`config.mk`:
```
export PLATFORM = ihp-sg13g2
export DESIGN_NAME = ddr_burst_splitter
export DESIGN_NICKNAME = d
export VERILOG_FILES = /design/src/rtl/ddr_burst_splitter.sv
export SDC_FILE = /design/constraint.sdc
export NUM_CORES = 1
export LEC_CHECK = 0
export BUFFER_PORTS_ARGS = -buffer_cell sg13g2_buf_2
export CORE_ASPECT_RATIO = 1.2
export CORE_UTILIZATION = 45
export DETAILED_ROUTE_END_ITERATION = 16
export PLACE_DENSITY_LB_ADDON = 0.08
export SLEW_MARGIN = 20
export SYNTH_ARGS = -nofsm -noshare
export SYNTH_HDL_FRONTEND = slang
export SYNTH_SLANG_ARGS = --single-unit
export TNS_END_PERCENT = 50
```
`constraint.sdc`:
```
create_clock -name core_clk -period 3.61 [get_ports core_clk]
set_input_delay 0.361 -clock core_clk [delete_from_list [all_inputs] [get_ports core_clk]]
set_output_delay 0.361 -clock core_clk [all_outputs]
set_load 0.05 [all_outputs]
```
`src/rtl/ddr_burst_splitter.sv`:
```
// ddr_burst_splitter
// Turns one long linear read or write transfer (up to 4096 beats) from a user
// master into a sequence of controller bursts. No burst exceeds MAX_BEATS or
// crosses a DDR row. Only one burst is outstanding at a time. Data beats pass
// straight through combinationally in both directions.
//
// Ports
//   core_clk, core_rst          clock / asynchronous active-high reset
//   cmd_valid/ready/wr/addr/len  transfer request (len = beats-1)
//   cmd_done                     one-cycle pulse after the last burst completes
//   busy                         transfer in progress
//   u_w*                         user write stream (valid/ready/data)
//   u_r*                         user read stream; u_rlast = final beat of transfer
//   aw*, w*, b*                  controller write address / data / response
//   ar*, r*                      controller read address / data
module ddr_burst_splitter #(
    parameter int BA_BITS   = 2,
    parameter int ROW_BITS  = 13,
    parameter int COL_BITS  = 10,
    parameter int DQ_LEVEL  = 1,
    parameter int MAX_BEATS = 256,
    localparam int AW = BA_BITS + ROW_BITS + COL_BITS + DQ_LEVEL - 1,
    localparam int DW = 8 << DQ_LEVEL
) (
    input  logic          core_clk,
    input  logic          core_rst,
    input  logic          cmd_valid,
    output logic          cmd_ready,
    input  logic          cmd_wr,
    input  logic [AW-1:0] cmd_addr,
    input  logic [11:0]   cmd_len,
    output logic          cmd_done,
    output logic          busy,
    input  logic          u_wvalid,
    output logic          u_wready,
    input  logic [DW-1:0] u_wdata,
    output logic          u_rvalid,
    input  logic          u_rready,
    output logic [DW-1:0] u_rdata,
    output logic          u_rlast,
    output logic          awvalid,
    input  logic          awready,
    output logic [AW-1:0] awaddr,
    output logic [7:0]    awlen,
    output logic          wvalid,
    input  logic          wready,
    output logic          wlast,
    output logic [DW-1:0] wdata,
    input  logic          bvalid,
    output logic          bready,
    output logic          arvalid,
    input  logic          arready,
    output logic [AW-1:0] araddr,
    output logic [7:0]    arlen,
    input  logic          rvalid,
    output logic          rready,
    input  logic          rlast,
    input  logic [DW-1:0] rdata
);

    // Beats per row; the beat index within a row is the address above the
    // byte-in-beat bits and below the row bits.
    localparam int              IDX_BITS  = COL_BITS - 1;
    localparam logic [16:0]     ROW_BEATS = 17'(1 << IDX_BITS);
    localparam logic [16:0]     MAX_B17   = 17'(MAX_BEATS);
    localparam logic [8:0]      MAX_B9    = 9'(MAX_BEATS);
    localparam logic [AW-1:0]   LOW_MASK  = AW'((1 << DQ_LEVEL) - 1);

    typedef enum logic [2:0] {
        IDLE,
        W_ADDR,
        W_DATA,
        W_RESP,
        R_ADDR,
        R_DATA
    } state_t;

    state_t        state_reg, state_next;
    logic [AW-1:0] addr_reg;
    logic [16:0]   remaining_reg;
    logic [8:0]    burst_reg;
    logic [8:0]    beat_cnt_reg;
    logic          alive_reg;
    logic          done_reg;

    // burst = min(remaining, MAX_BEATS, beats left in the row)
    function automatic logic [8:0] burst_calc(input logic [IDX_BITS-1:0] idx,
                                              input logic [16:0] rem);
        logic [16:0] row_left;
        row_left = ROW_BEATS - 17'(idx);
        if (row_left <= MAX_B17 && row_left <= rem)
            return row_left[8:0];
        else if (MAX_B17 <= rem)
            return MAX_B9;
        else
            return rem[8:0];
    endfunction

    logic          accept;
    logic          w_beat;
    logic          wlast_int;
    logic          w_end;
    logic          b_end;
    logic          r_end;
    logic          last_burst;
    logic [AW-1:0] start_addr;
    logic [16:0]   start_rem;
    logic [AW-1:0] addr_adv;
    logic [16:0]   remaining_adv;

    assign accept        = (state_reg == IDLE) && alive_reg && cmd_valid;
    assign w_beat        = (state_reg == W_DATA) && u_wvalid && wready;
    assign wlast_int     = (beat_cnt_reg == burst_reg - 9'd1);
    assign w_end         = w_beat && wlast_int;
    assign b_end         = (state_reg == W_RESP) && bvalid;
    // The read burst ends on the controller's rlast, not on the local count.
    assign r_end         = (state_reg == R_DATA) && rvalid && u_rready && rlast;
    assign start_addr    = cmd_addr & ~LOW_MASK;
    assign start_rem     = 17'(cmd_len) + 17'd1;
    // Address advance wraps naturally at the top of the AW-bit space.
    assign addr_adv      = addr_reg + (AW'(burst_reg) << DQ_LEVEL);
    assign remaining_adv = remaining_reg - 17'(burst_reg);
    assign last_burst    = (remaining_adv == 17'd0);

    always_ff @(posedge core_clk or posedge core_rst) begin
        if (core_rst) begin
            state_reg <= IDLE;
        end else begin
            state_reg <= state_next;
        end
    end

    always_ff @(posedge core_clk or posedge core_rst) begin
        if (core_rst) begin
            addr_reg      <= '0;
            remaining_reg <= '0;
            burst_reg     <= '0;
            beat_cnt_reg  <= '0;
            alive_reg     <= 1'b0;
            done_reg      <= 1'b0;
        end else begin
            // alive_reg keeps cmd_ready low until the first clock after reset.
            alive_reg <= 1'b1;
            done_reg  <= 1'b0;
            if (accept) begin
                addr_reg      <= start_addr;
                remaining_reg <= start_rem;
                burst_reg     <= burst_calc(start_addr[COL_BITS+DQ_LEVEL-2:DQ_LEVEL], start_rem);
            end else if (b_end || r_end) begin
                addr_reg      <= addr_adv;
                remaining_reg <= remaining_adv;
                burst_reg     <= burst_calc(addr_adv[COL_BITS+DQ_LEVEL-2:DQ_LEVEL], remaining_adv);
                done_reg      <= last_burst;
            end
            if (w_end) begin
                beat_cnt_reg <= '0;
            end else if (w_beat) begin
                beat_cnt_reg <= beat_cnt_reg + 9'd1;
            end
        end
    end

    always_comb begin
        state_next = state_reg;
        cmd_ready  = 1'b0;
        busy       = (state_reg != IDLE);
        cmd_done   = done_reg;
        u_wready   = 1'b0;
        u_rvalid   = 1'b0;
        u_rdata    = '0;
        u_rlast    = 1'b0;
        awvalid    = 1'b0;
        awaddr     = '0;
        awlen      = '0;
        wvalid     = 1'b0;
        wlast      = 1'b0;
        wdata      = '0;
        bready     = 1'b0;
        arvalid    = 1'b0;
        araddr     = '0;
        arlen      = '0;
        rready     = 1'b0;

        case (state_reg)
            IDLE: begin
                cmd_ready = alive_reg;
                if (accept) begin
                    state_next = cmd_wr ? W_ADDR : R_ADDR;
                end
            end
            W_ADDR: begin
                awvalid = 1'b1;
                awaddr  = addr_reg;
                awlen   = 8'(burst_reg - 9'd1);
                if (awready) begin
                    state_next = W_DATA;
                end
            end
            W_DATA: begin
                wvalid   = u_wvalid;
                u_wready = wready;
                wdata    = u_wdata;
                wlast    = wlast_int;
                if (w_end) begin
                    state_next = W_RESP;
                end
            end
            W_RESP: begin
                bready = 1'b1;
                if (bvalid) begin
                    state_next = last_burst ? IDLE : W_ADDR;
                end
            end
            R_ADDR: begin
                arvalid = 1'b1;
                araddr  = addr_reg;
                arlen   = 8'(burst_reg - 9'd1);
                if (arready) begin
                    state_next = R_DATA;
                end
            end
            R_DATA: begin
                u_rvalid = rvalid;
                rready   = u_rready;
                u_rdata  = rdata;
                // Only the last beat of the final burst closes the user transfer.
                u_rlast  = rlast && (remaining_reg == 17'(burst_reg));
                if (r_end) begin
                    state_next = last_burst ? IDLE : R_ADDR;
                end
            end
            default: begin
                state_next = IDLE;
            end
        endcase
    end

endmodule

```
`ihp-sg13g2_excerpts/config.mk`:
```
# From ihp-sg13g2/config.mk (excerpt)
# The design's config.mk overrides what is set with ?=.
export DONT_USE_CELLS += \
sg13g2_lgcp_1 \
sg13g2_sighold \
sg13g2_slgcp_1 \
sg13g2_dfrbp_2
export MIN_ROUTING_LAYER    ?= Metal2
export MAX_ROUTING_LAYER    ?= Metal5
```
`ihp-sg13g2_excerpts/tech.lef`:
```
# From ihp-sg13g2/lef/sg13g2_tech.lef (excerpt)
LAYER Metal1
  TYPE ROUTING ;
  DIRECTION HORIZONTAL ;
  PITCH 0.42 ;
  WIDTH 0.16 ;
END Metal1
LAYER Metal2
  TYPE ROUTING ;
  DIRECTION VERTICAL ;
  PITCH 0.48 ;
  WIDTH 0.20 ;
END Metal2
LAYER Metal3
  TYPE ROUTING ;
  DIRECTION HORIZONTAL ;
  PITCH 0.42 ;
  WIDTH 0.20 ;
END Metal3
LAYER Metal4
  TYPE ROUTING ;
  DIRECTION VERTICAL ;
  PITCH 0.48 ;
  WIDTH 0.20 ;
END Metal4
LAYER Metal5
  TYPE ROUTING ;
  DIRECTION HORIZONTAL ;
  PITCH 0.42 ;
  WIDTH 0.20 ;
END Metal5
# From ihp-sg13g2/lef/sg13g2_stdcell.lef (excerpt)
SITE CoreSite
  CLASS CORE ;
  SIZE 0.48 BY 3.78 ;
END CoreSite
```
`ihp-sg13g2_excerpts/setRC.tcl`:
```
# From ihp-sg13g2/setRC.tcl (excerpt)
# kohm/um and pF/um, for estimates until the routed wires are extracted.
set_layer_rc -layer Metal2 -resistance 2.53519E-03 -capacitance 1.69121E-04
set_layer_rc -layer Metal3 -resistance 1.54329E-03 -capacitance 1.82832E-04
set_layer_rc -layer Metal4 -resistance 6.31424E-04 -capacitance 1.66454E-04
set_layer_rc -layer Metal5 -resistance 6.84051E-04 -capacitance 8.57431E-05
set_wire_rc -signal -resistance 2.07259E-03 -capacitance 1.73072E-04
set_wire_rc -clock -resistance 2.48603E-03 -capacitance 1.44812E-04
```
`ihp-sg13g2_excerpts/cells.lib`:
```
/* Parts of the Liberty data used for synthesis and timing (excerpt, values as in the source). It
   holds, for a selection of cell families, the type with the most total area after synthesis of run
   1. Some cells of the worst setup path after layout of run 1 are included. Some of that path's
   arcs have their delay table, with only the index points near the path's slews and loads. Of an
   arc's conditions, only those that set its delay on the path are kept. Further tables are
   examples, with their first few index points only. Other cells, attributes and tables are omitted.
   */
/* ihp-sg13g2/lib/sg13g2_stdcell_typ_1p20V_25C.lib */
library (sg13g2_stdcell_typ_1p20V_25C) {
  delay_model : table_lookup;
  capacitive_load_unit (1,pf);
  leakage_power_unit : "1pW";
  time_unit : "1ns";
  voltage_unit : "1V";
  input_threshold_pct_fall : 50;
  input_threshold_pct_rise : 50;
  nom_temperature : 25;
  nom_voltage : 1.2;
  output_threshold_pct_fall : 50;
  output_threshold_pct_rise : 50;
  slew_lower_threshold_pct_fall : 20;
  slew_lower_threshold_pct_rise : 20;
  slew_upper_threshold_pct_fall : 80;
  slew_upper_threshold_pct_rise : 80;
  operating_conditions (sg13g2_stdcell_typ_1p20V_25C) {
    process : 1;
    temperature : 25;
    voltage : 1.2;
  }
  power_lut_template (POWER_7x7ds1) {
    variable_1 : input_transition_time;
    variable_2 : total_output_net_capacitance;
  }
  lu_table_template (TIMING_DELAY_7x7ds1) {
    variable_1 : input_net_transition;
    variable_2 : total_output_net_capacitance;
  }
  power_lut_template (passive_POWER_7x1ds1) {
    variable_1 : input_transition_time;
  }
  cell (sg13g2_a221oi_1) {
    area : 14.5152;
    pin (Y) {
      direction : "output";
      function : "!((A1*A2)+(B1*B2)+C1)";
      timing () {
        related_pin : "A1";
        timing_sense : negative_unate;
        timing_type : combinational;
        when : "(A2 * B1 * !B2 * !C1)";
        cell_rise (TIMING_DELAY_7x7ds1) {
          index_1 ("0.0966, 0.174");
          index_2 ("0.001, 0.0234");
          values ( \
            "0.135137, 0.3378", \
            "0.154811, 0.360753" \
          );
        }
      }
    }
    pin (A1) {
      direction : "input";
      capacitance : 0.00296655;
    }
    pin (A2) {
      direction : "input";
      capacitance : 0.00300247;
    }
    pin (B1) {
      direction : "input";
      capacitance : 0.00292453;
    }
    pin (B2) {
      direction : "input";
      capacitance : 0.00302059;
    }
    pin (C1) {
      direction : "input";
      capacitance : 0.0028559;
    }
  }
  cell (sg13g2_and2_1) {
    area : 9.072;
    cell_leakage_power : 137.61;
    pin (X) {
      direction : "output";
      function : "(A*B)";
      internal_power () {
        related_pin : "B";
        rise_power (POWER_7x7ds1) {
          index_1 ("0.0186, 0.0966");
          index_2 ("0.001, 0.0234, 0.039");
          values ( \
            "0.00794628, 0.00835555, 0.00835794", \
            "0.00769558, 0.00806195, 0.00815991" \
          );
        }
      }
    }
    pin (A) {
      direction : "input";
      capacitance : 0.00254256;
    }
    pin (B) {
      direction : "input";
      capacitance : 0.00253612;
    }
  }
  cell (sg13g2_and4_1) {
    area : 14.5152;
    pin (X) {
      direction : "output";
      function : "(A*B*C*D)";
      timing () {
        related_pin : "A";
        timing_sense : positive_unate;
        timing_type : combinational;
        cell_rise (TIMING_DELAY_7x7ds1) {
          index_1 ("0.174, 0.3294, 0.6408");
          index_2 ("0.001, 0.0234");
          values ( \
            "0.168425, 0.252895", \
            "0.205512, 0.291996", \
            "0.258575, 0.351427" \
          );
        }
      }
    }
    pin (A) {
      direction : "input";
      capacitance : 0.00236977;
    }
    pin (B) {
      direction : "input";
      capacitance : 0.00249579;
    }
    pin (C) {
      direction : "input";
      capacitance : 0.00249119;
    }
    pin (D) {
      direction : "input";
      capacitance : 0.00249915;
    }
  }
  cell (sg13g2_buf_2) {
    area : 9.072;
    pin (X) {
      direction : "output";
      function : "A";
      timing () {
        related_pin : "A";
        timing_sense : positive_unate;
        timing_type : combinational;
        cell_rise (TIMING_DELAY_7x7ds1) {
          index_1 ("0.0186, 0.0966, 0.174");
          index_2 ("0.0468, 0.078");
          values ( \
            "0.126202, 0.169967", \
            "0.164723, 0.20844", \
            "0.190429, 0.234213" \
          );
        }
      }
    }
    pin (A) {
      direction : "input";
      capacitance : 0.00261926;
    }
  }
  cell (sg13g2_dfrbpq_1) {
    area : 48.9888;
    cell_leakage_power : 510.516;
    pin (Q) {
      direction : "output";
      function : "IQ";
      timing () {
        related_pin : "CLK";
        timing_sense : non_unate;
        timing_type : rising_edge;
        cell_rise (TIMING_DELAY_7x7ds1) {
          index_1 ("0.0186, 0.0966");
          index_2 ("0.039, 0.0648");
          values ( \
            "0.264872, 0.336742", \
            "0.303134, 0.374646" \
          );
        }
      }
    }
    pin (CLK) {
      direction : "input";
      capacitance : 0.00276968;
      internal_power () {
        rise_power (passive_POWER_7x1ds1) {
          index_1 ("0.0186, 0.0966, 0.174");
          values ( \
            "0.0110468, 0.0106605, 0.0106869" \
          );
        }
      }
    }
    pin (D) {
      direction : "input";
      capacitance : 0.00141962;
    }
    pin (RESET_B) {
      direction : "input";
      capacitance : 0.00508666;
    }
    ff (IQ,IQN) {
      clear : "RESET_B'";
      clocked_on : "CLK";
      next_state : "D";
    }
  }
  cell (sg13g2_inv_1) {
    area : 5.4432;
    pin (Y) {
      direction : "output";
      function : "!(A)";
      timing () {
        related_pin : "A";
        timing_sense : negative_unate;
        timing_type : combinational;
        cell_fall (TIMING_DELAY_7x7ds1) {
          index_1 ("0.0966, 0.174");
          index_2 ("0.001, 0.0234, 0.039");
          values ( \
            "0.0396842, 0.11785, 0.155482", \
            "0.0504068, 0.151895, 0.196172" \
          );
        }
      }
    }
    pin (A) {
      direction : "input";
      capacitance : 0.00286745;
    }
  }
  cell (sg13g2_nor2_1) {
    area : 7.2576;
    cell_leakage_power : 82.9235;
    pin (Y) {
      direction : "output";
      function : "!(A+B)";
    }
    pin (A) {
      direction : "input";
      capacitance : 0.00304068;
    }
    pin (B) {
      direction : "input";
      capacitance : 0.00291906;
    }
  }
  cell (sg13g2_nor4_1) {
    area : 10.8864;
    pin (Y) {
      direction : "output";
      function : "!(A+B+C+D)";
      timing () {
        related_pin : "B";
        timing_sense : negative_unate;
        timing_type : combinational;
        cell_rise (TIMING_DELAY_7x7ds1) {
          index_1 ("0.0186, 0.0966, 0.174");
          index_2 ("0.001, 0.0234");
          values ( \
            "0.110973, 0.377816", \
            "0.136035, 0.404107", \
            "0.152795, 0.425111" \
          );
        }
      }
    }
    pin (A) {
      direction : "input";
      capacitance : 0.00298675;
    }
    pin (B) {
      direction : "input";
      capacitance : 0.003003;
    }
    pin (C) {
      direction : "input";
      capacitance : 0.00297233;
    }
    pin (D) {
      direction : "input";
      capacitance : 0.00283259;
    }
  }
  cell (sg13g2_o21ai_1) {
    area : 9.072;
    cell_leakage_power : 126.64;
    pin (Y) {
      direction : "output";
      function : "!((A1+A2)*B1)";
    }
    pin (A1) {
      direction : "input";
      capacitance : 0.00337155;
    }
    pin (A2) {
      direction : "input";
      capacitance : 0.0033406;
    }
    pin (B1) {
      direction : "input";
      capacitance : 0.00320963;
    }
  }
  cell (sg13g2_xnor2_1) {
    area : 14.5152;
    cell_leakage_power : 194.767;
    pin (Y) {
      direction : "output";
      function : "!(A^B)";
    }
    pin (A) {
      direction : "input";
      capacitance : 0.00562179;
    }
    pin (B) {
      direction : "input";
      capacitance : 0.00508831;
    }
  }
}
```
=== The excerpt's cells in the synthesized netlist of run 1 ===
{| class="wikitable"
|+ Instances and area
! cell type !! count !! area of all instances (µm²)
|-
| dfrbpq_1 || 64 || 3135.3
|-
| and2_1 || 92 || 834.6
|-
| nor2_1 || 109 || 791.1
|-
| o21ai_1 || 81 || 734.8
|-
| xnor2_1 || 48 || 696.7
|-
| a221oi_1 || 25 || 362.9
|-
| inv_1 || 52 || 283.0
|-
| nor4_1 || 12 || 130.6
|-
| and4_1 || 8 || 116.1
|-
| buf_2 || 11 || 99.8
|-
| other types (29) || 553 || 5443.3
|-
| total || 1055 || 12628.3
|}

=== Cell delays on the worst setup path of the routed design of run 1 ===
Loads are pin plus wire capacitance. Wire resistance can move a delay away from a plain table lookup.

* Path kind: flip-flop to output port
* Launch clock arrival: 0.2922 ns

{| class="wikitable"
|+ Arc by arc
! cell type !! arc !! edge in and out !! wire delay to the input (ns) !! slew at the input (ns) !! fanout !! output load (pF) !! arc delay (ns)
|-
| dfrbpq_1 || CLK -> Q || rise -> rise || 0.0000 || 0.0263 || 8 || 0.0484 || 0.2945
|-
| buf_1 || A -> X || rise -> rise || 0.0005 || 0.2007 || 7 || 0.0369 || 0.2138
|-
| inv_1 || A -> Y || rise -> fall || 0.0002 || 0.1564 || 4 || 0.0302 || 0.1626
|-
| a221oi_1 || A1 -> Y || fall -> rise || 0.0002 || 0.1214 || 2 || 0.0124 || 0.2453
|-
| nor2_2 || A -> Y || rise -> fall || 0.0002 || 0.2161 || 7 || 0.0393 || 0.1607
|-
| nor4_1 || B -> Y || fall -> rise || 0.0008 || 0.1088 || 1 || 0.0052 || 0.1885
|-
| nor4_1 || B -> Y || rise -> fall || 0.0001 || 0.1529 || 1 || 0.0060 || 0.0949
|-
| xnor2_1 || B -> Y || fall -> rise || 0.0000 || 0.0604 || 6 || 0.0310 || 0.2432
|-
| and4_1 || A -> X || rise -> rise || 0.0003 || 0.2820 || 1 || 0.0086 || 0.2231
|-
| nand4_1 || D -> Y || rise -> fall || 0.0002 || 0.0634 || 4 || 0.0275 || 0.3096
|-
| nor3_1 || C -> Y || fall -> rise || 0.0009 || 0.3380 || 1 || 0.0032 || 0.1461
|-
| buf_2 || A -> X || rise -> rise || 0.0000 || 0.1279 || 1 || 0.0554 || 0.1862
|}

* Data arrival time: 2.7657 ns
* Required time: 3.2490 ns
* Slack: 0.4833 ns

==> results of run 1 <==
-- cell usage in the layout, fill, tap and decap left out, drive strengths merged, types with 17 or more instances in the layout --
cell / n
a21o: 19
a21oi: 65
a221oi: 25
a22oi: 45
and2: 92
buf: 286
dfrbpq: 64
inv: 53
nand2: 83
nand2b: 25
nand3: 47
nand4: 25
nor2: 112
nor2b: 22
nor3: 35
o21ai: 81
or2: 17
xnor2: 48
xor2: 24
-- worst max-delay path: cells and delay by family, from the launching register on --
family | cells | cell delay, ns
and+or+nand+nor | 6 | 1.12
AOI/OAI and AO/OA | 1 | 0.25
DFF | 1 | 0.29
buffers and inverters | 3 | 0.56
xor gates and xnor gates | 1 | 0.24
-- metal layers --
metal | part of all wire [%] | vias to the layer above | routed length (µm)
Metal1 | - | 4000 | -
Metal4 | 2.5 | 0 | 843
Metal5 | 0 | - | 0
Metal2 | 54 | 3524 | 18400
Metal3 | 43 | 144 | 14600
-- worst max-delay path by stage --
stage                                         from                       end  depth (start not counted)
after detailed placement  burst_reg[2]$_DFFE_PP0P_  burst_reg[5]$_DFFE_PP0P_                         13
after CTS                 burst_reg[2]$_DFFE_PP0P_                   u_rlast                         11
after global placement    burst_reg[2]$_DFFE_PP0P_  burst_reg[5]$_DFFE_PP0P_                         13
after global routing      burst_reg[3]$_DFFE_PP0P_                   u_rlast                         11
after floorplan           burst_reg[1]$_DFFE_PP0P_                   u_rlast                         10
final                     burst_reg[2]$_DFFE_PP0P_                   u_rlast                         11
-- stage by stage --
step,worst slack [ns],utilization (%),std cells,cell area [µm²],power (mW)
after floorplan,1.26,-,1056,12600,3.10
after global placement,0.730,50.4,1215,13900,3.57
after detailed placement,0.729,50.4,1215,13900,3.58
after CTS,0.453,53.1,1232,14700,4.52
after global routing,0.166,53.1,1232,14700,4.82
final,0.483,53.1,1232,14700,4.53
-- kinds of logic (layout without fill, tap and decap cells) --
logic type | count (synthesis) | in the layout | synth area share, %
AOI/OAI and AO/OA | 235 | 235 | 19.3
xor gates and xnor gates | 72 | 72 | 8.28
buffers and inverters | 163 | 339 | 10.1
DFF | 64 | 64 | 24.8
muxes | 7 | 7 | 1.01
other | 2 | 3 | 0.115
and+or+nand+nor | 512 | 512 | 36.4
-- power by group --
| group | internal (mW) | switching [mW] |
|---|---|---|
| sequential | 1.18 | 0.134 |
| clock | 0.662 | 0.262 |
| combinational | 0.829 | 1.47 |
| total | 2.67 | 1.86 |
-- layout make-up --
class	count	area, µm²
clock buffer	17	749
multi-input combinational	826	8210
sequential	64	3140
fill	1689	13000
timing repair buffer	269	2290
tie	3	21.8
inverter	53	290
==> impl_metrics.env, run 1 <==
export IMPL_status="finished, violations left"
export IMPL_violations="fanout limit"
export IMPL_die_area_mm2=0.0411
export IMPL_synthFlopType="dfrbpq_1"
export IMPL_fp_dieH_um=219
export IMPL_regToRegSetupSlack_ns=0.64
export IMPL_cts_tree="built"
export IMPL_drv_fanout=1
export IMPL_synth_common_cells="nor2_1 (109), and2_1 (92), buf_1 (87), nand2_1 (83), o21ai_1 (81)"
export IMPL_hold_start="cmd_addr[15]"
export IMPL_cts_buffers=17
export IMPL_synth_yosys_seq_area_share_pct=24.8
export IMPL_start_util_pct=45.6
export IMPL_worstPathRequired_ns=3.25
export IMPL_rsz0062_at_grt="false"
export IMPL_post_drt_wl_per_cell_um=27.5
export IMPL_overflow=0
export IMPL_post_cts_resized=0
export IMPL_grt_antenna_before_repair=0
export IMPL_fin_crit_ns=3.13
export IMPL_cts_setup_buffers=0
export IMPL_synth_area_mm2=0.0126
export IMPL_maxCapViolations=0
export IMPL_cp_common_cell="nor4_1"
export IMPL_yosysTopAreaCell="dfrbpq_1"
export IMPL_grt_max_degree=17
export IMPL_critPathSlowestCell="nand4_1"
export IMPL_r2r_start="burst_reg[2]$_DFFE_PP0P_"
export IMPL_cts_root_buffer="buf_8"
export IMPL_area_growth_syn_to_layout_pct=16.4
export IMPL_rows=48
export IMPL_fmax_mhz=320
export IMPL_pin_count=191
export IMPL_vias=7668
export IMPL_synth_most_common_cell="nor2_1"
export IMPL_hold_violations=0
export IMPL_reg2regPathDepth=13
export IMPL_skew_ns=0.00495
export IMPL_drive_gt1_share_pct=17.8
export IMPL_final_antenna_net_count=0
export IMPL_critPathKind="reg2out"
export IMPL_largest_reg_flops=24
export IMPL_arrival_ns=2.77
export IMPL_syn_area_per_cell_um2=12.0
export IMPL_ys_ff_latch=64
export IMPL_fin_tns_setup_ns=0
export IMPL_max_stage_delay_ns=0.31
export IMPL_leakagePower_nw=881
export IMPL_clockBufferDepth=2
export IMPL_start_kind="flip-flop"
export IMPL_drtIter0Drc=594
export IMPL_htreeDepth=4
export IMPL_cp_cell_sequence="buf_1 -> inv_1 -> a221oi_1 -> nor2_2 -> nor4_1 -> nor4_1 -> xnor2_1 -> and4_1 -> nand4_1 -> nor3_1 -> buf_2"
export IMPL_gr_usage_metal4_pct=0.141
export IMPL_track_usage_pct=11.0
export IMPL_critPathMaxFanout=8
export IMPL_coreArea_mm2=0.0277
export IMPL_dpl_hpwl_um=28000
export IMPL_fin_nets=1315
export IMPL_clkTransAtPathRegs_ns=0.03
export IMPL_maxSlewHeadroom_pct=78.7
export IMPL_tightest_slew_ns=0.535
export IMPL_synth_area_leaders="dfrbpq_1 (25%), and2_1 (6.6%), nor2_1 (6.3%)"
export IMPL_ys_warn_count=1
export IMPL_dr_pass1_iters=4
export IMPL_r2r_end="burst_reg[5]$_DFFE_PP0P_"
export IMPL_die_width_um=188
export IMPL_ys_types=39
export IMPL_taps=0
export IMPL_gp_congestion=0.683
export IMPL_drc=0
export IMPL_ctsHoldBuffers=0
export IMPL_viasPerCell=6.22
export IMPL_grt_busiest_layer="Metal2"
export IMPL_hold_path_class="in2reg"
export IMPL_peakVddDrop_v=0.00826
export IMPL_port_buffers=187
export IMPL_grt_pass1_wl_um=52100
export IMPL_post_synth_top_area_fraction_pct=24.8
export IMPL_powerDensity_mw_per_mm2=308
export IMPL_min_path_cells=3
export IMPL_antenna_cells=0
export IMPL_maxSlewViolCount=0
export IMPL_whs_ns=0.245
export IMPL_setup_viol=0
export IMPL_grtUsagemetal3_pct=16.7
export IMPL_synth_cells=1055
export IMPL_endpoint_kind="output pin"
export IMPL_wl_um=33900
export IMPL_first_global_vias=7539
export IMPL_metal2_usage_pct=28.3
export IMPL_numClockSinks=64
export IMPL_worst_skew_pair_late_latency_ns=0.30
export IMPL_min_period_over_period_pct=86.6
export IMPL_min_to="addr_reg[15]$_DFFE_PP0P_"
(Power assumes the default switching activity.)
==> inputs of run 2 (changes only) <==
--- a/config.mk
+++ b/config.mk
@@ -10,6 +10,7 @@
 export CORE_UTILIZATION = 45
 export DETAILED_ROUTE_END_ITERATION = 16
 export PLACE_DENSITY_LB_ADDON = 0.08
+export REMOVE_ABC_BUFFERS = 1
 export SLEW_MARGIN = 20
 export SYNTH_ARGS = -nofsm -noshare
 export SYNTH_HDL_FRONTEND = slang
==> run 2 against run 1 <==
  * The run still ends with fanout limit unresolved
  * Combinational power is essentially flat
  * Via count is 0.27% higher
  * Clock power up 0.6%
  * Flip-flop and latch count unchanged
  * Clock-buffer cell count did not move
  * Die area unchanged
  * Register-to-register slack gained 0.12 ns
  * Global-route usage decreased by 0.63 points
  * Utilization rose by 0.059 points
  * Highest routed layer is now Metal5
==> impl_metrics.env, run 2 (synthesized netlist as in run 1, its figures left out) <==
export IMPL_status="finished, violations left"
export IMPL_violations="fanout limit"
export IMPL_start_kind="flip-flop"
export IMPL_utilization_pct=53.1
export IMPL_wl_metal4_um=895
export IMPL_cts_setup_buffers=0
export IMPL_numClockSinks=64
export IMPL_layout_commonest_cell="buf_2"
export IMPL_maxCapViolations=0
export IMPL_rows=48
export IMPL_powerDensity_mw_per_mm2=306
export IMPL_min_period_over_period_pct=85.8
export IMPL_wl_um=32200
export IMPL_drive_gt1_share_pct=17.8
export IMPL_metal2Wirelength_um=16200
export IMPL_overflow=0
export IMPL_metal2_usage_pct=25.7
export IMPL_maxSlewHeadroom_pct=78.8
export IMPL_fmax_mhz=323
export IMPL_grt_max_degree=17
export IMPL_gr_usage_metal4_pct=0
export IMPL_largest_reg_flops=24
export IMPL_ctsHoldBuffers=0
export IMPL_viasPerCell=6.23
export IMPL_tightest_slew_ns=0.532
export IMPL_fin_ws_ns=0.512
export IMPL_final_antenna_net_count=0
export IMPL_reg2regPathDepth=13
export IMPL_die_width_um=188
export IMPL_hold_violations=0
export IMPL_skew_ns=0.0138
export IMPL_endpoint_kind="output pin"
export IMPL_dp_slack_ns=0.807
export IMPL_rsz0062_at_grt="false"
export IMPL_antenna_cells=0
export IMPL_drv_fanout=1
export IMPL_post_drt_wl_per_cell_um=26.1
export IMPL_vias=7689
export IMPL_clockBufferDepth=2
export IMPL_leakagePower_nw=877
export IMPL_critPathKind="reg2out"
export IMPL_fp_dieH_um=219
export IMPL_arrival_ns=2.74
export IMPL_layout_common_cells="buf_2 (188), nor2_1 (109), and2_1 (92), nand2_1 (83), buf_1 (83)"
export IMPL_grtUsagemetal3_pct=16.6
export IMPL_peakVddDrop_v=0.00859
export IMPL_drc=0
export IMPL_htreeDepth=4
export IMPL_hold_path_class="in2reg"
export IMPL_pin_count=191
export IMPL_drtIter0Drc=395
export IMPL_path_depth=11
export IMPL_gp_congestion=0.598
export IMPL_area_growth_syn_to_layout_pct=16.5
export IMPL_min_path_cells=3
export IMPL_dpl_hpwl_um=26500
export IMPL_die_area_mm2=0.0411
export IMPL_route_metal3_wl_um=15000
export IMPL_worstPathRequired_ns=3.25
export IMPL_fin_nets=1317
export IMPL_start_util_pct=45.6
export IMPL_cp_num_buf_inv=2
export IMPL_dr_pass1_iters=4
export IMPL_fin_crit_ns=3.10
export IMPL_path_delay_family="simple AND/OR/NAND/NOR gates"
export IMPL_critPathMaxFanout=8
export IMPL_max_stage_delay_ns=0.39
export IMPL_cts_root_buffer="buf_8"
export IMPL_grt_antenna_before_repair=0
export IMPL_cp_cell_sequence="buf_1 -> nor2b_2 -> a21oi_2 -> a22oi_1 -> nand3_1 -> a221oi_1 -> nor4_2 -> xnor2_1 -> nand4_1 -> nor3_1 -> buf_2"
export IMPL_coreArea_mm2=0.0277
export IMPL_setup_viol=0
export IMPL_grt_pass1_wl_um=49700
export IMPL_cts_tree="built"
export IMPL_critPathSlowestCell="nand4_1"
export IMPL_grt_busiest_layer="Metal2"
export IMPL_port_buffers=187
export IMPL_first_global_vias=7509
export IMPL_fin_tns_setup_ns=0
export IMPL_worst_skew_pair_late_latency_ns=0.30
export IMPL_clkTransAtPathRegs_ns=0.03
export IMPL_cts_buffers=17
export IMPL_finalPower_mw=4.50
export IMPL_post_cts_resized=0
export IMPL_track_usage_pct=10.3
export IMPL_maxSlewViolCount=0
export IMPL_taps=0
## run 2: cell types whose count changed in the layout (fill, tap and decap cells not counted), sizes merged
cell,delta
buf,+2
## run 2: cell type report
| cell class | instances | area, µm² |
|---|---|---|
| fillers | 1697 | 13000 |
| multi-input cells | 826 | 8210 |
| flip-flops and latches | 64 | 3140 |
| repair buffers | 271 | 2310 |
| clock buffers | 17 | 749 |
| inverters | 53 | 290 |
| tie cells | 3 | 21.8 |
## run 2: final timing paths
| kind | end | slack, ns | start |
|---|---|---|---|
| max in group asynchronous | remaining_reg[3]$_DFFE_PP0P_ | 2.33 | core_rst |
| worst max-delay path | u_rlast | 0.51 | burst_reg[0]$_DFFE_PP0P_ |
| worst max register to register | burst_reg[5]$_DFFE_PP0P_ | 0.76 | burst_reg[0]$_DFFE_PP0P_ |
| worst min register to register | remaining_reg[16]$_DFFE_PP0P_ | 0.32 | remaining_reg[16]$_DFFE_PP0P_ |
| min in group asynchronous | addr_reg[18]$_DFFE_PP0P_ | 0.44 | core_rst |
| worst min-delay path | addr_reg[15]$_DFFE_PP0P_ | 0.25 | cmd_addr[15] |
## run 2: worst register-to-register path, stage by stage, from the launching register on
cell and delay (ns):
dfrbpq_1 0.26, buf_1 0.21, a22oi_1 0.13, o21ai_1 0.24, a22oi_1 0.15, o21ai_1 0.40
mux2_1 0.26, a21o_1 0.13, and2_1 0.10, a21o_1 0.14, a221oi_1 0.20, buf_1 0.22
mux2_1 0.21, o21ai_1 0.07
## run 2: layer usage
metal / vias up / share of wire (%)
Metal3: 162 / 47
Metal2: 3521 / 50
Metal1: 4004 / -
Metal5: - / 0.075
Metal4: 2 / 2.8
## run 2: through the flow
step           hold WS, ns  instance area (µm²)  instances
4_1_cts              0.232                14700       1234
3_5_place_dp         0.311                14000       1217
2_1_floorplan        0.289                11700        946
3_3_place_gp         0.311                14000       1217
6_report             0.252                14700       1234
5_1_grt              0.229                14700       1234
## run 2: power by group
| part | switching [mW] | internal [mW] |
|---|---|---|
| Combinational | 1.44 | 0.827 |
| Sequential | 0.133 | 1.18 |
| Clock | 0.268 | 0.662 |
| Total | 1.84 | 2.67 |
==> inputs of run 3 (changes only) <==
--- a/config.mk
+++ b/config.mk
@@ -5,10 +5,12 @@
 export SDC_FILE = /design/constraint.sdc
 export NUM_CORES = 1
 export LEC_CHECK = 0
-export BUFFER_PORTS_ARGS = -buffer_cell sg13g2_buf_2
+export ABC_AREA = 1
+export CAP_MARGIN = 10
 export CORE_ASPECT_RATIO = 1.2
 export CORE_UTILIZATION = 45
 export DETAILED_ROUTE_END_ITERATION = 16
+export DONT_BUFFER_PORTS = 1
 export PLACE_DENSITY_LB_ADDON = 0.08
 export REMOVE_ABC_BUFFERS = 1
 export SLEW_MARGIN = 20
==> run 3 against run 2 <==
  * Global-route usage shrank 0.96 points
  * Maximum frequency fell by 0.88%
  * Clock-buffer cell count unchanged
  * Register-to-register slack improved by 0.06 ns
  * Flip-flop and latch count is the same
  * Sequential power increased by 14%
  * Area after synthesis down 18%
  * Utilization fell by 3.9 points
  * Worst setup slack got worse by 0.027 ns
  * The run still ends with fanout limit unresolved
==> impl_metrics.env, run 3 <==
export IMPL_worstPathRequired_ns=3.25
export IMPL_powerDensity_mw_per_mm2=466
export IMPL_fin_crit_ns=3.13
export IMPL_cts_setup_buffers=0
export IMPL_synthFlopType="dfrbpq_1"
export IMPL_overflow=0
export IMPL_min_period_over_period_pct=86.6
export IMPL_finalPower_mw=5.14
export IMPL_layout_commonest_cell="nand2_1"
export IMPL_start_util_pct=46.1
export IMPL_synth_yosys_seq_area_share_pct=30.4
export IMPL_wl_um=24200
export IMPL_pin_count=191
export IMPL_coreArea_mm2=0.0224
export IMPL_critPathMaxFanout=8
export IMPL_rsz0062_at_grt="false"
export IMPL_viasPerCell=6.04
export IMPL_clkTransAtPathRegs_ns=0.03
export IMPL_hold_violations=0
export IMPL_grt_antenna_before_repair=0
export IMPL_ys_types=31
export IMPL_die_width_um=173
export IMPL_final_antenna_net_count=0
export IMPL_drive_gt1_share_pct=7.07
export IMPL_dr_pass1_iters=4
export IMPL_critPathKind="reg2out"
export IMPL_maxCapViolations=0
export IMPL_grt_pass1_wl_um=37200
export IMPL_synth_area_mm2=0.0103
export IMPL_synth_cells=897
export IMPL_die_area_mm2=0.0348
export IMPL_port_buffers=0
export IMPL_vias=5557
export IMPL_ys_ff_latch=64
export IMPL_skew_ns=0.0188
export IMPL_rows=43
export IMPL_fin_tns_setup_ns=0
export IMPL_ctsHoldBuffers=0
export IMPL_dpl_hpwl_um=20500
export IMPL_hold_path_class="in2reg"
export IMPL_drtIter0Drc=316
export IMPL_fmax_mhz=320
export IMPL_metal2Wirelength_um=12900
export IMPL_leakagePower_nw=756
export IMPL_start_kind="flip-flop"
export IMPL_yosysTopAreaCell="dfrbpq_1"
export IMPL_ys_warn_count=1
export IMPL_numClockSinks=64
export IMPL_antenna_cells=0
export IMPL_clockBufferDepth=2
export IMPL_status="finished, violations left"
export IMPL_track_usage_pct=9.37
export IMPL_tightest_slew_ns=0.730
export IMPL_synth_common_cells="nand2_1 (156), nor2_1 (140), inv_1 (108), dfrbpq_1 (64), nand3_1 (57)"
export IMPL_grt_max_degree=17
export IMPL_synth_most_common_cell="nand2_1"
export IMPL_drc=0
export IMPL_fillers=1397
export IMPL_route_metal3_wl_um=10700
export IMPL_post_cts_resized=0
export IMPL_cts_tree="built"
export IMPL_setup_viol=0
export IMPL_taps=0
export IMPL_syn_area_per_cell_um2=11.5
export IMPL_fin_nets=1003
export IMPL_gp_congestion=0.645
export IMPL_maxSlewHeadroom_pct=70.9
export IMPL_dp_cells=903
export IMPL_wl_metal4_um=556
export IMPL_worst_skew_pair_late_latency_ns=0.30
export IMPL_regToRegSetupSlack_ns=0.82
export IMPL_post_synth_top_area_fraction_pct=30.4
export IMPL_area_growth_syn_to_layout_pct=6.82
export IMPL_largest_reg_flops=24
export IMPL_endpoint_kind="output pin"
export IMPL_fp_dieH_um=201
export IMPL_cts_buffers=17
export IMPL_drv_fanout=1
export IMPL_htreeDepth=4
export IMPL_synth_area_leaders="dfrbpq_1 (30%), nand2_1 (11%), nor2_1 (9.8%)"
export IMPL_peakVddDrop_v=0.00625
export IMPL_cts_root_buffer="buf_8"
export IMPL_violations="fanout limit"
export IMPL_arrival_ns=2.76
export IMPL_maxSlewViolCount=0
export IMPL_post_drt_wl_per_cell_um=26.3
export IMPL_layout_common_cells="nand2_1 (156), nor2_1 (140), inv_1 (108), dfrbpq_1 (64), nand3_1 (57)"
export IMPL_first_global_vias=5473
export IMPL_fin_cells=920
[run 3: area by class of cell]
class,count,area [µm²],area share [%]
Inverter,109,595,5.40
Multi-Input combinational cell,680,6190,56.1
Tie cell,3,21.8,0.197
Timing Repair Buffer,47,341,3.09
Clock buffer,17,749,6.80
Sequential cell,64,3140,28.4
[run 3: cells by family (layout without fill, tap and decap cells)]
logic type | count (synthesis) | in the layout | synth area share, %
buffers and inverters | 151 | 173 | 9.58
and+or+nand+nor | 514 | 514 | 41.3
AOI/OAI and AO/OA | 105 | 105 | 10.0
other | 2 | 3 | 0.141
DFF | 64 | 64 | 30.4
xor gates and xnor gates | 61 | 61 | 8.58
[run 3: metrics by stage]
step	hold slack [ns]	cell area, µm²	util (%)	setup slack (ns)
finish	0.195	11000	49.3	0.485
global route	0.147	11000	49.3	0.126
CTS	0.182	11000	49.3	0.471
detailed placement	0.279	10300	45.9	0.814
global placement	0.281	10300	45.9	0.888
floorplan	0.264	9940	-	0.531
[run 3: worst paths after layout]
| path | endpoint | depth (start not counted) | startpoint |
|---|---|---|---|
| worst min-delay path | addr_reg[2]$_DFFE_PP0P_ | 2 | cmd_addr[2] |
| min in group asynchronous | addr_reg[16]$_DFFE_PP0P_ | 1 | core_rst |
| max in group asynchronous | remaining_reg[6]$_DFFE_PP0P_ | 4 | core_rst |
| worst max register to register | addr_reg[23]$_DFFE_PP0P_ | 21 | burst_reg[0]$_DFFE_PP0P_ |
| worst min register to register | remaining_reg[16]$_DFFE_PP0P_ | 1 | remaining_reg[16]$_DFFE_PP0P_ |
| worst max-delay path | u_rlast | 20 | burst_reg[1]$_DFFE_PP0P_ |
[run 3: layer usage]
layer	vias up	track usage, %	part of all wire (%)
Metal5	-	0	0.012
Metal3	112	14.5	44
Metal2	2516	24.0	53
Metal4	2	0.160	2.3
Metal1	2927	-	-
[run 3: worst max-delay path, stage by stage, from the launching register on]
cell	delay, ns
dfrbpq_1	0.29
xnor2_1	0.18
nand2_2	0.06
nand2_2	0.06
nand2_1	0.05
nand2_2	0.06
nand2_2	0.04
nand3_1	0.09
nand3_1	0.07
nand3_1	0.13
nand3_1	0.08
nand2_1	0.07
nand2_2	0.05
nand3_1	0.15
nor2_2	0.12
nand2_2	0.09
xnor2_1	0.11
and2_1	0.14
nand3_1	0.24
nor3_1	0.13
buf_1	0.24
[run 3: power breakdown]
group	internal [mW]	switching, mW
Clock	0.662	0.255
Sequential	1.33	0.161
Combinational	0.845	1.89
Total	2.83	2.31
